--- config.mk ---
export PLATFORM = asap7
export DESIGN_NAME = cam_init_seq
export DESIGN_NICKNAME = d
export VERILOG_FILES = /design/src/rtl/cam_init_seq.sv
export SDC_FILE = /design/constraint.sdc
export NUM_CORES = 1
export LEC_CHECK = 0
export BUFFER_PORTS_ARGS = -buffer_cell BUFx2_ASAP7_75t_R
export CAP_MARGIN = 20
export CELL_PAD_IN_SITES_DETAIL_PLACEMENT = 1
export CELL_PAD_IN_SITES_GLOBAL_PLACEMENT = 2
export CORE_ASPECT_RATIO = 0.6
export CORE_MARGIN = 1.2
export CORE_UTILIZATION = 35
export CORNER = WC
export CTS_BUF_LIST = BUFx4_ASAP7_75t_R
export DETAILED_ROUTE_END_ITERATION = 10
export PLACE_DENSITY_LB_ADDON = 0.1
export SKIP_CTS_REPAIR_TIMING = 1
export SYNTH_ARGS = -nofsm -noshare
export SYNTH_HDL_FRONTEND = slang
export SYNTH_SLANG_ARGS = --single-unit
--- constraint.sdc ---
# times in ps, capacitances in fF
create_clock -name clk -period 490 [get_ports clk]
set_input_delay 73.5 -clock clk [delete_from_list [all_inputs] [get_ports clk]]
set_output_delay 73.5 -clock clk [all_outputs]
set_load 0.5 [all_outputs]
--- src/rtl/cam_init_seq.sv ---
// cam_init_seq
//   Walks the camera sensor init table held in the pROM. Each 16-bit word is
//   {reg_addr, reg_data}. A normal word becomes one SCCB/I2C register write.
//   A word whose reg_addr is DLY_ADDR is a pause of reg_data milliseconds and
//   is never sent to the sensor.
//   The sequence runs once after reset and again on each accepted start pulse.
//   A write that is NACKed or times out is retried up to MAX_RETRY more times.
//   After that the sequence stops with init_fail set.
//
// Ports
//   clk, rst_n                  clock, synchronous active-low reset
//   start                       restart pulse, accepted only in IDLE
//   rom_ce/oce/reset/ad/dout    pROM read port
//   i2c_req/reg/dat             write request (level) and its payload
//   i2c_done/nack               write result pulses from the I2C master
//   busy                        sequence in progress
//   init_done/init_fail         result flags, held until the next start
//   fail_idx                    index of the entry that exhausted its retries
//
// state    | meaning
// ---------+--------------------------------------------------------------
// IDLE     | finished, waiting for start
// PWR_WAIT | sensor power-up settle time before the first fetch
// FETCH    | one-cycle pROM read of entry idx
// ROMWAIT  | wait out the pROM latency, then latch the word
// DECODE   | route to DELAY/NEXT for a delay word, else WRITE
// WRITE    | i2c_req held until done, nack or timeout
// DELAY    | in-table pause of reg_data ms
// NEXT     | advance idx or finish
// DONE     | one cycle with init_done set, then IDLE
// FAIL     | one cycle with init_fail set, then IDLE
module cam_init_seq #(
  parameter int unsigned NUM_ENTRIES  = 512,
  parameter int unsigned ROM_LAT      = 1,
  parameter logic [7:0]  DLY_ADDR     = 8'hFF,
  parameter int unsigned TICKS_PER_MS = 27000,
  parameter int unsigned PWR_WAIT_MS  = 20,
  parameter int unsigned MAX_RETRY    = 3,
  parameter int unsigned ACK_TIMEOUT  = 65535
) (
  input  logic        clk,
  input  logic        rst_n,
  input  logic        start,
  output logic        rom_ce,
  output logic        rom_oce,
  output logic        rom_reset,
  output logic [8:0]  rom_ad,
  input  logic [15:0] rom_dout,
  output logic        i2c_req,
  output logic [7:0]  i2c_reg,
  output logic [7:0]  i2c_dat,
  input  logic        i2c_done,
  input  logic        i2c_nack,
  output logic        busy,
  output logic        init_done,
  output logic        init_fail,
  output logic [8:0]  fail_idx
);

  localparam int TW = (TICKS_PER_MS > 1) ? $clog2(TICKS_PER_MS) : 1;
  localparam int RW = (MAX_RETRY > 0) ? $clog2(MAX_RETRY + 1) : 1;
  localparam logic [TW-1:0] TICK_LOAD = TW'(TICKS_PER_MS - 1);
  localparam logic [7:0]    PWR_LOAD  = 8'(PWR_WAIT_MS);
  localparam logic [15:0]   TO_LOAD   = 16'(ACK_TIMEOUT - 1);
  localparam logic [15:0]   LAT_LOAD  = 16'(ROM_LAT - 1);
  localparam logic [8:0]    LAST_IDX  = 9'(NUM_ENTRIES - 1);
  localparam logic [RW-1:0] RETRY_MAX = RW'(MAX_RETRY);

  typedef enum logic [3:0] {
    S_IDLE, S_PWR_WAIT, S_FETCH, S_ROMWAIT, S_DECODE,
    S_WRITE, S_DELAY, S_NEXT, S_DONE, S_FAIL
  } state_t;

  state_t        state_q, state_d;
  logic [8:0]    idx_q, idx_d;
  logic [15:0]   ent_q, ent_d;
  logic [RW-1:0] retry_q, retry_d;
  logic [TW-1:0] tick_q, tick_d;
  logic [7:0]    ms_q, ms_d;
  logic [15:0]   to_q, to_d;
  logic          done_q, done_d;
  logic          fail_q, fail_d;
  logic [8:0]    fail_idx_q, fail_idx_d;
  logic          wait_end;

  // The ms/tick pair counts down together. The last cycle of the wait is the
  // final tick of the final millisecond, so a load of N ms spends exactly
  // N*TICKS_PER_MS cycles in the state. A load of 0 leaves at once.
  assign wait_end = (ms_q == 8'd0) || ((ms_q == 8'd1) && (tick_q == '0));

  always_comb begin
    state_d    = state_q;
    idx_d      = idx_q;
    ent_d      = ent_q;
    retry_d    = retry_q;
    tick_d     = tick_q;
    ms_d       = ms_q;
    to_d       = to_q;
    done_d     = done_q;
    fail_d     = fail_q;
    fail_idx_d = fail_idx_q;
    case (state_q)
      S_IDLE: begin
        if (start) begin
          state_d    = S_PWR_WAIT;
          idx_d      = '0;
          retry_d    = '0;
          done_d     = 1'b0;
          fail_d     = 1'b0;
          fail_idx_d = '0;
          ms_d       = PWR_LOAD;
          tick_d     = TICK_LOAD;
        end
      end
      S_PWR_WAIT, S_DELAY: begin
        if (wait_end) begin
          state_d = (state_q == S_PWR_WAIT) ? S_FETCH : S_NEXT;
        end else if (tick_q == '0) begin
          tick_d = TICK_LOAD;
          ms_d   = ms_q - 8'd1;
        end else begin
          tick_d = tick_q - 1'b1;
        end
      end
      S_FETCH: begin
        state_d = S_ROMWAIT;
        to_d    = LAT_LOAD;
      end
      S_ROMWAIT: begin
        if (to_q == 16'd0) begin
          ent_d   = rom_dout;
          state_d = S_DECODE;
        end else begin
          to_d = to_q - 16'd1;
        end
      end
      S_DECODE: begin
        if (ent_q[15:8] == DLY_ADDR) begin
          if (ent_q[7:0] == 8'd0) begin
            state_d = S_NEXT;
          end else begin
            state_d = S_DELAY;
            ms_d    = ent_q[7:0];
            tick_d  = TICK_LOAD;
          end
        end else begin
          state_d = S_WRITE;
          to_d    = TO_LOAD;
        end
      end
      S_WRITE: begin
        // done has priority over a coincident nack. A retry goes back through
        // DECODE, which holds i2c_req low for one cycle between attempts.
        if (i2c_done) begin
          retry_d = '0;
          state_d = S_NEXT;
        end else if (i2c_nack || (to_q == 16'd0)) begin
          if (retry_q == RETRY_MAX) begin
            state_d    = S_FAIL;
            fail_d     = 1'b1;
            fail_idx_d = idx_q;
          end else begin
            retry_d = retry_q + 1'b1;
            state_d = S_DECODE;
          end
        end else begin
          to_d = to_q - 16'd1;
        end
      end
      S_NEXT: begin
        if (idx_q == LAST_IDX) begin
          state_d = S_DONE;
          done_d  = 1'b1;
        end else begin
          idx_d   = idx_q + 9'd1;
          state_d = S_FETCH;
        end
      end
      S_DONE, S_FAIL: state_d = S_IDLE;
      default:        state_d = S_IDLE;
    endcase
  end

  always_ff @(posedge clk) begin
    if (!rst_n) begin
      state_q    <= S_PWR_WAIT;
      idx_q      <= '0;
      ent_q      <= '0;
      retry_q    <= '0;
      tick_q     <= TICK_LOAD;
      ms_q       <= PWR_LOAD;
      to_q       <= '0;
      done_q     <= 1'b0;
      fail_q     <= 1'b0;
      fail_idx_q <= '0;
    end else begin
      state_q    <= state_d;
      idx_q      <= idx_d;
      ent_q      <= ent_d;
      retry_q    <= retry_d;
      tick_q     <= tick_d;
      ms_q       <= ms_d;
      to_q       <= to_d;
      done_q     <= done_d;
      fail_q     <= fail_d;
      fail_idx_q <= fail_idx_d;
    end
  end

  assign rom_ce    = (state_q == S_FETCH);
  assign rom_oce   = 1'b1;
  assign rom_reset = ~rst_n;
  assign rom_ad    = idx_q;
  assign i2c_req   = (state_q == S_WRITE);
  assign i2c_reg   = ent_q[15:8];
  assign i2c_dat   = ent_q[7:0];
  assign busy      = (state_q != S_IDLE);
  assign init_done = done_q;
  assign init_fail = fail_q;
  assign fail_idx  = fail_idx_q;

endmodule

==> results of run 1 <==
==> worst max path at each step <==
stage,to,slack (ps),cells past startpoint
3_5_place_dp,to_q[5],-7,6
4_1_cts,to_q[5],-12,6
5_1_grt,to_q[5],-1,7
2_1_floorplan,state_q[3],-1,6
6_report,to_q[5],9,7
3_3_place_gp,to_q[5],2,6
==> placed cells by master, fill, tap and decap left out, types with 6 or more instances in the layout <==
cell type and n:
OR3x1 14, AO21x1 39, NAND3x1 6, XNOR2x2 12, AND2x2 30, AOI21x1 18
BUFx4 10, AO221x1 8, OA21x2 33, NAND2x1 31, AND5x1 6, OAI22x1 9
OR4x1 7, DFFHQNx1 80, AND4x1 17, OAI21x1 13, AND3x1 33, NOR2x1 8
OR2x2 24, INVx1 72, OA211x2 35, BUFx2 109
==> routing by layer <==
metal | vias to the layer above | part of all wire (%) | track usage (%)
M2 | 2874 | 49 | 18.5
M1 | 2125 | - | -
M6 | 0 | 0 | 0
M4 | 36 | 6.5 | 2.84
M5 | 0 | 2.2 | 1.67
M7 | - | 0 | 0
M3 | 182 | 42 | 12.3
==> stage by stage <==
step | TNS, ps | cell area, µm² | instances | total power, mW | setup slack (ps)
after global routing | -2.18 | 78.3 | 733 | 0.821 | -1.25
after floorplan | -1.08 | 70.7 | 579 | 0.653 | -1.08
final | 0 | 78.3 | 733 | 0.787 | 8.69
after detailed placement | -40.8 | 76.6 | 714 | 0.704 | -6.86
after global placement | 0 | 76.6 | 714 | 0.700 | 1.52
after CTS | -88.7 | 78.0 | 730 | 0.788 | -12.4
==> registers in the layout, indices dropped and copies added (netlist names) <==
| signal | cells |
|---|---|
| init_fail | 1 |
| retry_q | 2 |
| ent_q | 16 |
| fail_idx | 9 |
| state_q | 4 |
| tick_q | 15 |
| init_done | 1 |
| ms_q | 8 |
| rom_ad | 9 |
| to_q | 16 |
==> cells by family (layout without fill, tap and decap cells) <==
family	after synthesis	count (layout)	share of synthesized area (%)
AND/OR/NAND/NOR	185	185	24.8
AO/OA/AOI/OAI	167	167	26.9
buffers and inverters	132	206	12.0
flip-flops	81	81	33.4
XOR/XNOR	13	13	2.95
other	1	1	0.0618
==> where the power goes <==
group | leakage, nW | switching [mW] | internal, mW
sequential | 219 | 0.0228 | 0.214
clock | 22.2 | 0.0541 | 0.0321
combinational | 815 | 0.228 | 0.234
total | 1060 | 0.305 | 0.480
==> critical path, stage by stage (launching register included) <==
cell      delay [ps]
DFFHQNx1         107
BUFx3             45
XOR2x2            53
NAND2x1           13
AO221x1           63
OR3x2             87
OR3x1             53
OA211x2           54
==> cell type report <==
| cell class | instances | area, µm² |
|---|---|---|
| clock buffers | 10 | 1.02 |
| clock inverters | 6 | 0.408 |
| fillers | 1259 | 119 |
| inverters | 73 | 3.24 |
| multi-input cells | 365 | 38.7 |
| flip-flops and latches | 81 | 23.6 |
| well taps | 80 | 2.33 |
| tie cells | 1 | 0.0437 |
| repair buffers | 117 | 8.94 |
==> summary.md, run 1 <==
| Metric | Value |
|---|---|
| Mapped cell area | 70.7 µm² |
| Global-route wire length before repair | 2550 µm |
| Synth unique cells | 41 |
| Crit. End Element | register |
| Worst setup path start | state_q[2] |
| Via/cell ratio | 7.12 |
| Largest net degree at the start of global routing | 61 |
| DR vias | 5217 |
| Most instantiated cells after synthesis | DFFHQNx1 (81), INVx1 (72), BUFx2 (42), AO21x1 (39), OA211x2 (35) |
| Overflow left after global routing | 0 |
| Setup crit start kind | register |
| Clk root buf | BUFx4 |
| Max VDD drop | 2.37 mV |
| Synth top area cells | DFFHQNx1 (33%), OA211x2 (5.8%), AO21x1 (4.8%), OA21x2 (4.8%), INVx1 (4.5%) |
| ANT cells | 0 |
| Skew final | 7.23 ps |
| M3 Routed Length | 674 µm |
| R2r endpoint | to_q[5] |
| Final WL | 1610 µm |
| Min Hold Slack | 37.7 ps |
| Final Wtd Congestion | 0.548 |
| Status | complete, no violations |
| Fmax | 2080 MHz |
| FFs w/ async S/R, synth | 0% |
| Number of port buffers | 60 |
| Final Hold Viols | 0 |
| Slew @ Worst Pin | 160 ps |
| Max-cap violation count | 0 |
| Synth top area share | 33.4% |
| # nets final | 669 |
| Seq/Total Area, Yosys | 33.4% |
| Worst hold path class | in2reg |
| Die W | 20.8 µm |
| R2R setup slack | 9 ps |
| Global-route usage over all layers | 7.18% |
| DP Wirelength | 1230 µm |
| Most frequent cell after synthesis | DFFHQNx1 |
| Peak fanout along the critical path | 10 |
| Core Box Area | 198 µm² |
| #FFs+latches synth | 81 |
| Max-slew violations | 0 |
| Skew-Pair Late Insertion Delay | 99 ps |
| Post-Syn Nets | 600 |
| Hold wc startpoint | start |
| Io pins | 62 |
| # setup viols final | 0 |
| Die ar. | 278 µm² |
| Sink Count | 81 |
| Reg-to-reg critical path startpoint | state_q[2] |
| Worst r2r path cells | 7 |
| Vias in the first global route | 5117 |
| DRC | 0 |
| RSZ-0062 raised after global routing | yes |
| Syn Area/Cell | 0.122 µm² |
| Crit path time final | 481 ps |
| Synth area leader | DFFHQNx1 |
| Period utilization | 98.2% |
| WL M2 | 797 µm |
| Warnings from Yosys | 1 |
| Worst Hold Depth | 3 |
| Lkg Pwr | 1060 nW |
| Post-route ant nets | 0 |
| TritonCTS buffer count | 9 |
| WP data arrival | 573 ps |
| Drt pass-1 iters | 4 |
| Cells after Synth | 579 |
| Initial DRC count | 80 |
| Post-layout util | 39.6% |
| Hold Crit Endpoint | init_done |
| Pwr Density | 10000 nW/µm² |
| Starting Density | 35.8% |
| Worst setup path class | reg2reg |
| Share of cells above drive strength 1 | 43.3% |
| Wirelength per Cell | 2.20 µm |
| Clk pin slew, worst setup/hold paths | 37 ps |
| Worst path required time | 581 ps |
| Ys flop type | DFFHQNx1 |
| CTS tree | done |
| Area grow syn2layout | 10.7% |
| Die Ht | 13.4 µm |
| Clock Path Buffers | 2 |
| Site Rows | 40 |
| Slew Limit Headroom | 50.1% |
| DR WL M4 | 104 µm |
| H-Tree Depth | 3 |
(Power assumes the default switching activity.)
==> inputs of run 2 (changes only) <==
- CORE_ASPECT_RATIO: 0.6 -> 0.7
==> run 2 against run 1 <==
  * Final cell count grew 0.82%
  * Sequential share of layout area is 0.13 points lower
  * Non-clock buffer count rose by 1
  * Fmax decreased by 0.92%
  * Clock power is 1% higher
  * Combinational power grew 2%
  * Wire length shrank 0.19%
  * Via count up 1.2%
  * Flip-flop and latch count is the same
  * Total power increased by 1.0%
  * First-iteration DRC count increased by 6.3%
  * Largest cell class unchanged
==> summary.md, run 2 (same netlist as run 1, synthesis figures left out) <==
| Metric | Value |
|---|---|
| Drt pass-1 iters | 3 (-1) |
| Area occupied by multi-input gates | 38.7 µm² (about the same) |
| Peak fanout along the critical path | 10 (unchanged) |
| Min Hold Slack | 23.9 ps (-13.9 ps) |
| Clock Path Buffers | 2 (unchanged) |
| Pwr Density | 10100 nW/µm² (+0.59%) |
| Area grow syn2layout | 11.2% |
| Biggest regs | ent_q x16, to_q x16, tick_q x15 |
| ANT cells | 0 (unchanged) |
| Share of cells above drive strength 1 | 43.3% (unchanged) |
| Final WL | 1610 µm (-0.19%) |
| Clk root buf | BUFx4 |
| Max VDD drop | 2.39 mV (+0.60%) |
| TritonCTS buffer count | 9 (unchanged) |
| Die W | 19.4 µm (-6.6%) |
| Clk pin slew, worst setup/hold paths | 37 ps (about the same) |
| Commonest cells after routing, fill and taps aside | BUFx2 (106), DFFHQNx1 (80), INVx1 (71) |
| Global-route wire length before repair | 2570 µm (+0.98%) |
| Final Wtd Congestion | 0.539 (-1.7%) |
| # setup viols final | 0 (unchanged) |
| Die Ht | 14.3 µm (+6.6%) |
| Crit. End Element | register |
| Fillers | 1242 (-1.4%) |
| Lkg Pwr | 1060 nW (+0.12%) |
| Final Instance Count excl. Fillers | 739 (+0.82%) |
| Die ar. | 277 µm² (-0.41%) |
| Setup crit start kind | register |
| Skew final | 7.90 ps (+0.663 ps) |
| Worst path required time | 580 ps (-2 ps) |
| Overflow left after global routing | 0 (unchanged) |
| Largest net degree at the start of global routing | 35 (-43%) |
| Worst setup path class | reg2reg |
| Max-cap violation count | 0 (unchanged) |
| Global-route usage over all layers | 7.07% (-0.11 points) |
| Site Rows | 43 (+7.5%) |
| Core Box Area | 196 µm² (-0.75%) |
| Placed cells | 721 (+0.98%) |
| Final Hold Viols | 0 (unchanged) |
| H-Tree Depth | 3 (unchanged) |
| Skew-Pair Late Insertion Delay | 96 ps (-2 ps) |
| WP data arrival | 575 ps (+3 ps) |
| # nets final | 670 (+0.15%) |
| Wirelength per Cell | 2.18 µm (-1.0%) |
| Slew Limit Headroom | 50.2% (+0.087 points) |
| Vias in the first global route | 5074 (-0.84%) |
| Via/cell ratio | 7.14 (+0.37%) |
| Period utilization | 99.1% (+0.91 points) |
| Number of port buffers | 60 (unchanged) |
| CTS tree | done |
| Fmax | 2060 MHz (-0.92%) |
| Max-slew violations | 0 (unchanged) |
| Crit path time final | 486 ps (+4.46 ps) |
| Initial DRC count | 85 (+6.3%) |
| Slew @ Worst Pin | 159 ps (-0.277 ps) |
| Post-route ant nets | 0 (unchanged) |
| DRC | 0 (unchanged) |
| Placed Area | 76.9 µm² (+0.42%) |
| Seq. cell area | 23.6 µm² (unchanged) |
| Starting Density | 36.1% (+0.27 points) |
| DP Wirelength | 1230 µm (about the same) |
| Commonest non-fill, non-tap cell in the layout | BUFx2 |
| DR vias | 5279 (+1.2%) |
| Io pins | 62 (unchanged) |
| RSZ-0062 raised after global routing | yes |
| Worst hold path class | in2reg |
| Status | complete, no violations |
| Tot Pwr | 795 µW (+1.0%) |
| Sink Count | 81 (unchanged) |
| Final worst slack | 4.23 ps (-4.46 ps) |
| Finished Cell Area | 78.6 µm² (+0.45%) |
| Dpl ws | 14.8 ps (+21.6 ps) |
## run 2: cell count changes in the layout (fill, tap and decap cells not counted), moves of 2 or more
cell / before / now
BUFx3: 2 / 6
BUFx2: 109 / 106
BUFx5: 2 / 0
BUFx6f: 4 / 6
## run 2: routing by layer
| layer | vias up | global-route usage [%] | routed length, µm |
|---|---|---|---|
| M1 | 2126 | - | - |
| M2 | 2938 | 17.6 | 765 |
| M3 | 185 | 12.8 | 711 |
| M4 | 30 | 2.62 | 103 |
| M5 | 0 | 1.37 | 27 |
| M6 | 0 | 0 | 0 |
| M7 | - | 0 | 0 |
## run 2: final timing paths
kind	cells after the start	start	slack (ps)	end
worst max-delay path	8	state_q[2]	4	to_q[3]
worst min-delay path	2	rst_n	24	rom_ad[8]
worst max register to register	8	state_q[2]	4	to_q[3]
worst min register to register	1	tick_q[14]	76	tick_q[14]
## run 2: report_power, final
part           switching, mW  total (mW)  internal (mW)
combinational          0.231       0.472          0.240
clock                 0.0546      0.0871         0.0324
sequential            0.0219       0.236          0.214
## run 2: critical path, stage by stage (launching register included)
cell and delay, ps:
DFFHQNx2 117, BUFx3 44, XOR2x2 53, NAND2x1 13, AO221x1 63, OR3x1 54, BUFx6f 35, OR3x1 45
OA211x2 54
## run 2: stage by stage
step           util (%)  TNS (ps)
2_1_floorplan         -     -1.08
3_5_place_dp       39.2         0
6_report           40.1         0
4_1_cts            39.9     -23.4
3_3_place_gp       39.2         0
5_1_grt            40.1     -39.6
## run 2: area by class of cell
class,instances,area share [%]
clock buffer,10,1.30
clock inverter,5,0.501
inverter,73,4.13
multi-input combinational,365,49.2
sequential,81,30.1
tap,86,3.19
tie,1,0.0556
timing repair buffer,118,11.6
==> inputs of run 3 (changes only) <==
- CTS_BUF_LIST: BUFx4_ASAP7_75t_R -> BUFx2_ASAP7_75t_R
==> run 3 against run 2 <==
  * Clock power down 14%
  * Highest routed layer unchanged
  * Critical endpoint unchanged
  * Critical path type unchanged
  * Hold slack improved by 4.6 ps
  * Clock-buffer cell count unchanged
==> summary.md, run 3 (same netlist as run 1, synthesis figures left out) <==
| Metric | Value |
|---|---|
| Die ar. | 277 µm² (unchanged) |
| Worst hold path class | in2reg |
| Via/cell ratio | 7.16 (+0.28%) |
| Die W | 19.4 µm (unchanged) |
| Pwr Density | 9970 nW/µm² (-1.3%) |
| # setup viols final | 0 (unchanged) |
| WL M2 | 761 µm (-0.52%) |
| Global-route usage over all layers | 7.11% (+0.039 points) |
| Flop pwr share | 29.8% (about the same) |
| Clk pin slew, worst setup/hold paths | 61 ps (+24 ps) |
| DR WL M4 | 120 µm (+17%) |
| Post-route ant nets | 0 (unchanged) |
| CTS tree | done |
| Core Box Area | 196 µm² (unchanged) |
| Overflow left after global routing | 0 (unchanged) |
| DRC | 0 (unchanged) |
| Gate power share | 60.7% (+1.4 points) |
| Max-cap violation count | 0 (unchanged) |
| Reg-to-reg critical path startpoint | state_q[1] |
| Io pins | 62 (unchanged) |
| Die Ht | 14.3 µm (unchanged) |
| Final Wtd Congestion | 0.539 (unchanged) |
| Slew @ Worst Pin | 161 ps (+1.25 ps) |
| WP data arrival | 585 ps (+9 ps) |
| Fmax | 2070 MHz (+0.76%) |
| Placed Area | 76.9 µm² (unchanged) |
| Drt pass-1 iters | 4 (+1) |
| Worst path required time | 593 ps (+13 ps) |
| CP Cell Sequence | BUFx3, XOR2x2, NAND2x1, AO221x1, OR3x1, BUFx6f, OR3x1, OA211x2 |
| ANT cells | 0 (unchanged) |
| Period utilization | 98.4% (-0.75 points) |
| Commonest non-fill, non-tap cell in the layout | BUFx2 |
| Cell internal pwr | 481 µW (-1.1%) |
| Skew final | 13.0 ps (+5.14 ps) |
| Clock network fraction of design power | 9.5% (-1.5 points) |
| DR vias | 5358 (+1.5%) |
| Slew Limit Headroom | 49.8% (-0.39 points) |
| Site Rows | 43 (unchanged) |
| Biggest regs | ent_q x16, to_q x16, tick_q x15 |
| Hold wc startpoint | start |
| Sink Count | 81 (unchanged) |
| Worst setup path class | reg2reg |
| Status | complete, no violations |
| Largest net degree at the start of global routing | 35 (unchanged) |
| Starting Density | 36.1% (unchanged) |
| Worst path max stage delay | 115 ps (-2 ps) |
| Worst setup path start | state_q[1] |
| Peak fanout along the critical path | 10 (unchanged) |
| Cell family with most CP delay | compound AO/OA/AOI/OAI gates |
| Global-route wire length before repair | 2580 µm (+0.19%) |
| Crit path time final | 482 ps (-3.69 ps) |
| TritonCTS buffer count | 9 (unchanged) |
| Slowest-stage cell, CP | DFFHQNx1 |
| Commonest cells after routing, fill and taps aside | BUFx2 (120), DFFHQNx1 (80), INVx1 (71) |
| Clk root buf | BUFx2 |
| Sw frac | 39.1% (+0.38 points) |
| Final WL | 1630 µm (+1.4%) |
| DP Wirelength | 1230 µm (unchanged) |
| Max VDD drop | 2.45 mV (+2.8%) |
| Wirelength per Cell | 2.18 µm (+0.21%) |
| Most frequent CP cell | OR3x1 |
| Crit. End Element | register |
| Initial DRC count | 100 (+18%) |
| Share of cells above drive strength 1 | 44.7% (+1.4 points) |
| Final Hold Viols | 0 (unchanged) |
| Dpl ws | 14.8 ps (unchanged) |
| Psw | 309 µW (+0.54%) |
| Final worst slack | 7.92 ps (+3.69 ps) |
| Vias in the first global route | 5074 (unchanged) |
| Finished Cell Area | 79.3 µm² (+0.89%) |
| # nets final | 679 (+1.3%) |
| Skew-Pair Late Insertion Delay | 107 ps (+11 ps) |
| Clock Path Buffers | 2 (unchanged) |
| M3 Routed Length | 719 µm (+1.1%) |
| Number of port buffers | 60 (unchanged) |
| Max-slew violations | 0 (unchanged) |
| Area grow syn2layout | 12.1% |
| Number of buffers and inverters on the critical path | 2 (unchanged) |
| Setup crit start kind | register |
| H-Tree Depth | 3 (unchanged) |
| Top sig layer | M5 |
| Lkg Pwr | 1070 nW (+1.6%) |
[run 3: cell count changes in the layout (fill, tap and decap cells not counted)]
cell / before / now
BUFx4: 10 / 0
AO21x1: 38 / 37
AND4x1: 18 / 15
AO21x2: 1 / 2
AND3x1: 34 / 33
BUFx6f: 6 / 8
OR3x1: 14 / 15
AND3x2: 1 / 2
BUFx2: 106 / 120
BUFx4f: 0 / 2
AND4x2: 0 / 3
OR3x2: 1 / 0
OA211x2: 35 / 36
[run 3: power groups by stage]
stage	registers [mW]	clock network [mW]	logic [mW]
floorplan	0.248	0	0.405
global placement	0.245	0	0.464
detailed placement	0.245	0	0.466
CTS	0.237	0.0781	0.468
global route	0.238	0.0826	0.508
finish	0.236	0.0752	0.481
[run 3: final cells by class]
| class | count | area, µm² |
|---|---|---|
| tie | 1 | 0.0437 |
| tap | 86 | 2.51 |
| inverter | 73 | 3.25 |
| fill | 1247 | 117 |
| timing repair buffer | 126 | 9.94 |
| clock inverter | 5 | 0.394 |
| multi-input combinational | 366 | 38.8 |
| clock buffer | 10 | 0.729 |
| sequential | 81 | 23.6 |
[run 3: final timing paths]
| path | depth (start not counted) | end | slack [ps] |
|---|---|---|---|
| worst max-delay path | 8 | to_q[3] | 8 |
| worst min-delay path | 3 | rom_ad[8] | 28 |
| worst max register to register | 8 | to_q[3] | 8 |
| worst min register to register | 1 | tick_q[14] | 75 |
[run 3: worst min-delay path: stages]
cell and delay [ps]:
BUFx2 24, NAND2x1 31, AND3x1 33
[run 3: metal layers]
layer | up-vias | track usage [%]
M7 | - | 0
M6 | 0 | 0
M5 | 0 | 1.67
M4 | 34 | 2.53
M3 | 216 | 12.8
M2 | 2961 | 17.6
M1 | 2147 | -
[run 3: through the flow]
step                hold WS, ps  instances  utilization, %  total power [mW]  TNS [ps]
floorplan                  73.4        579               -             0.653     -1.08
global placement           76.2        721            39.2             0.708         0
detailed placement         76.9        721            39.2             0.711         0
CTS                       -1.47        736            39.8             0.784     -63.1
global route               15.8        748            40.4             0.829     -16.8
finish                     28.5        748            40.4             0.791         0
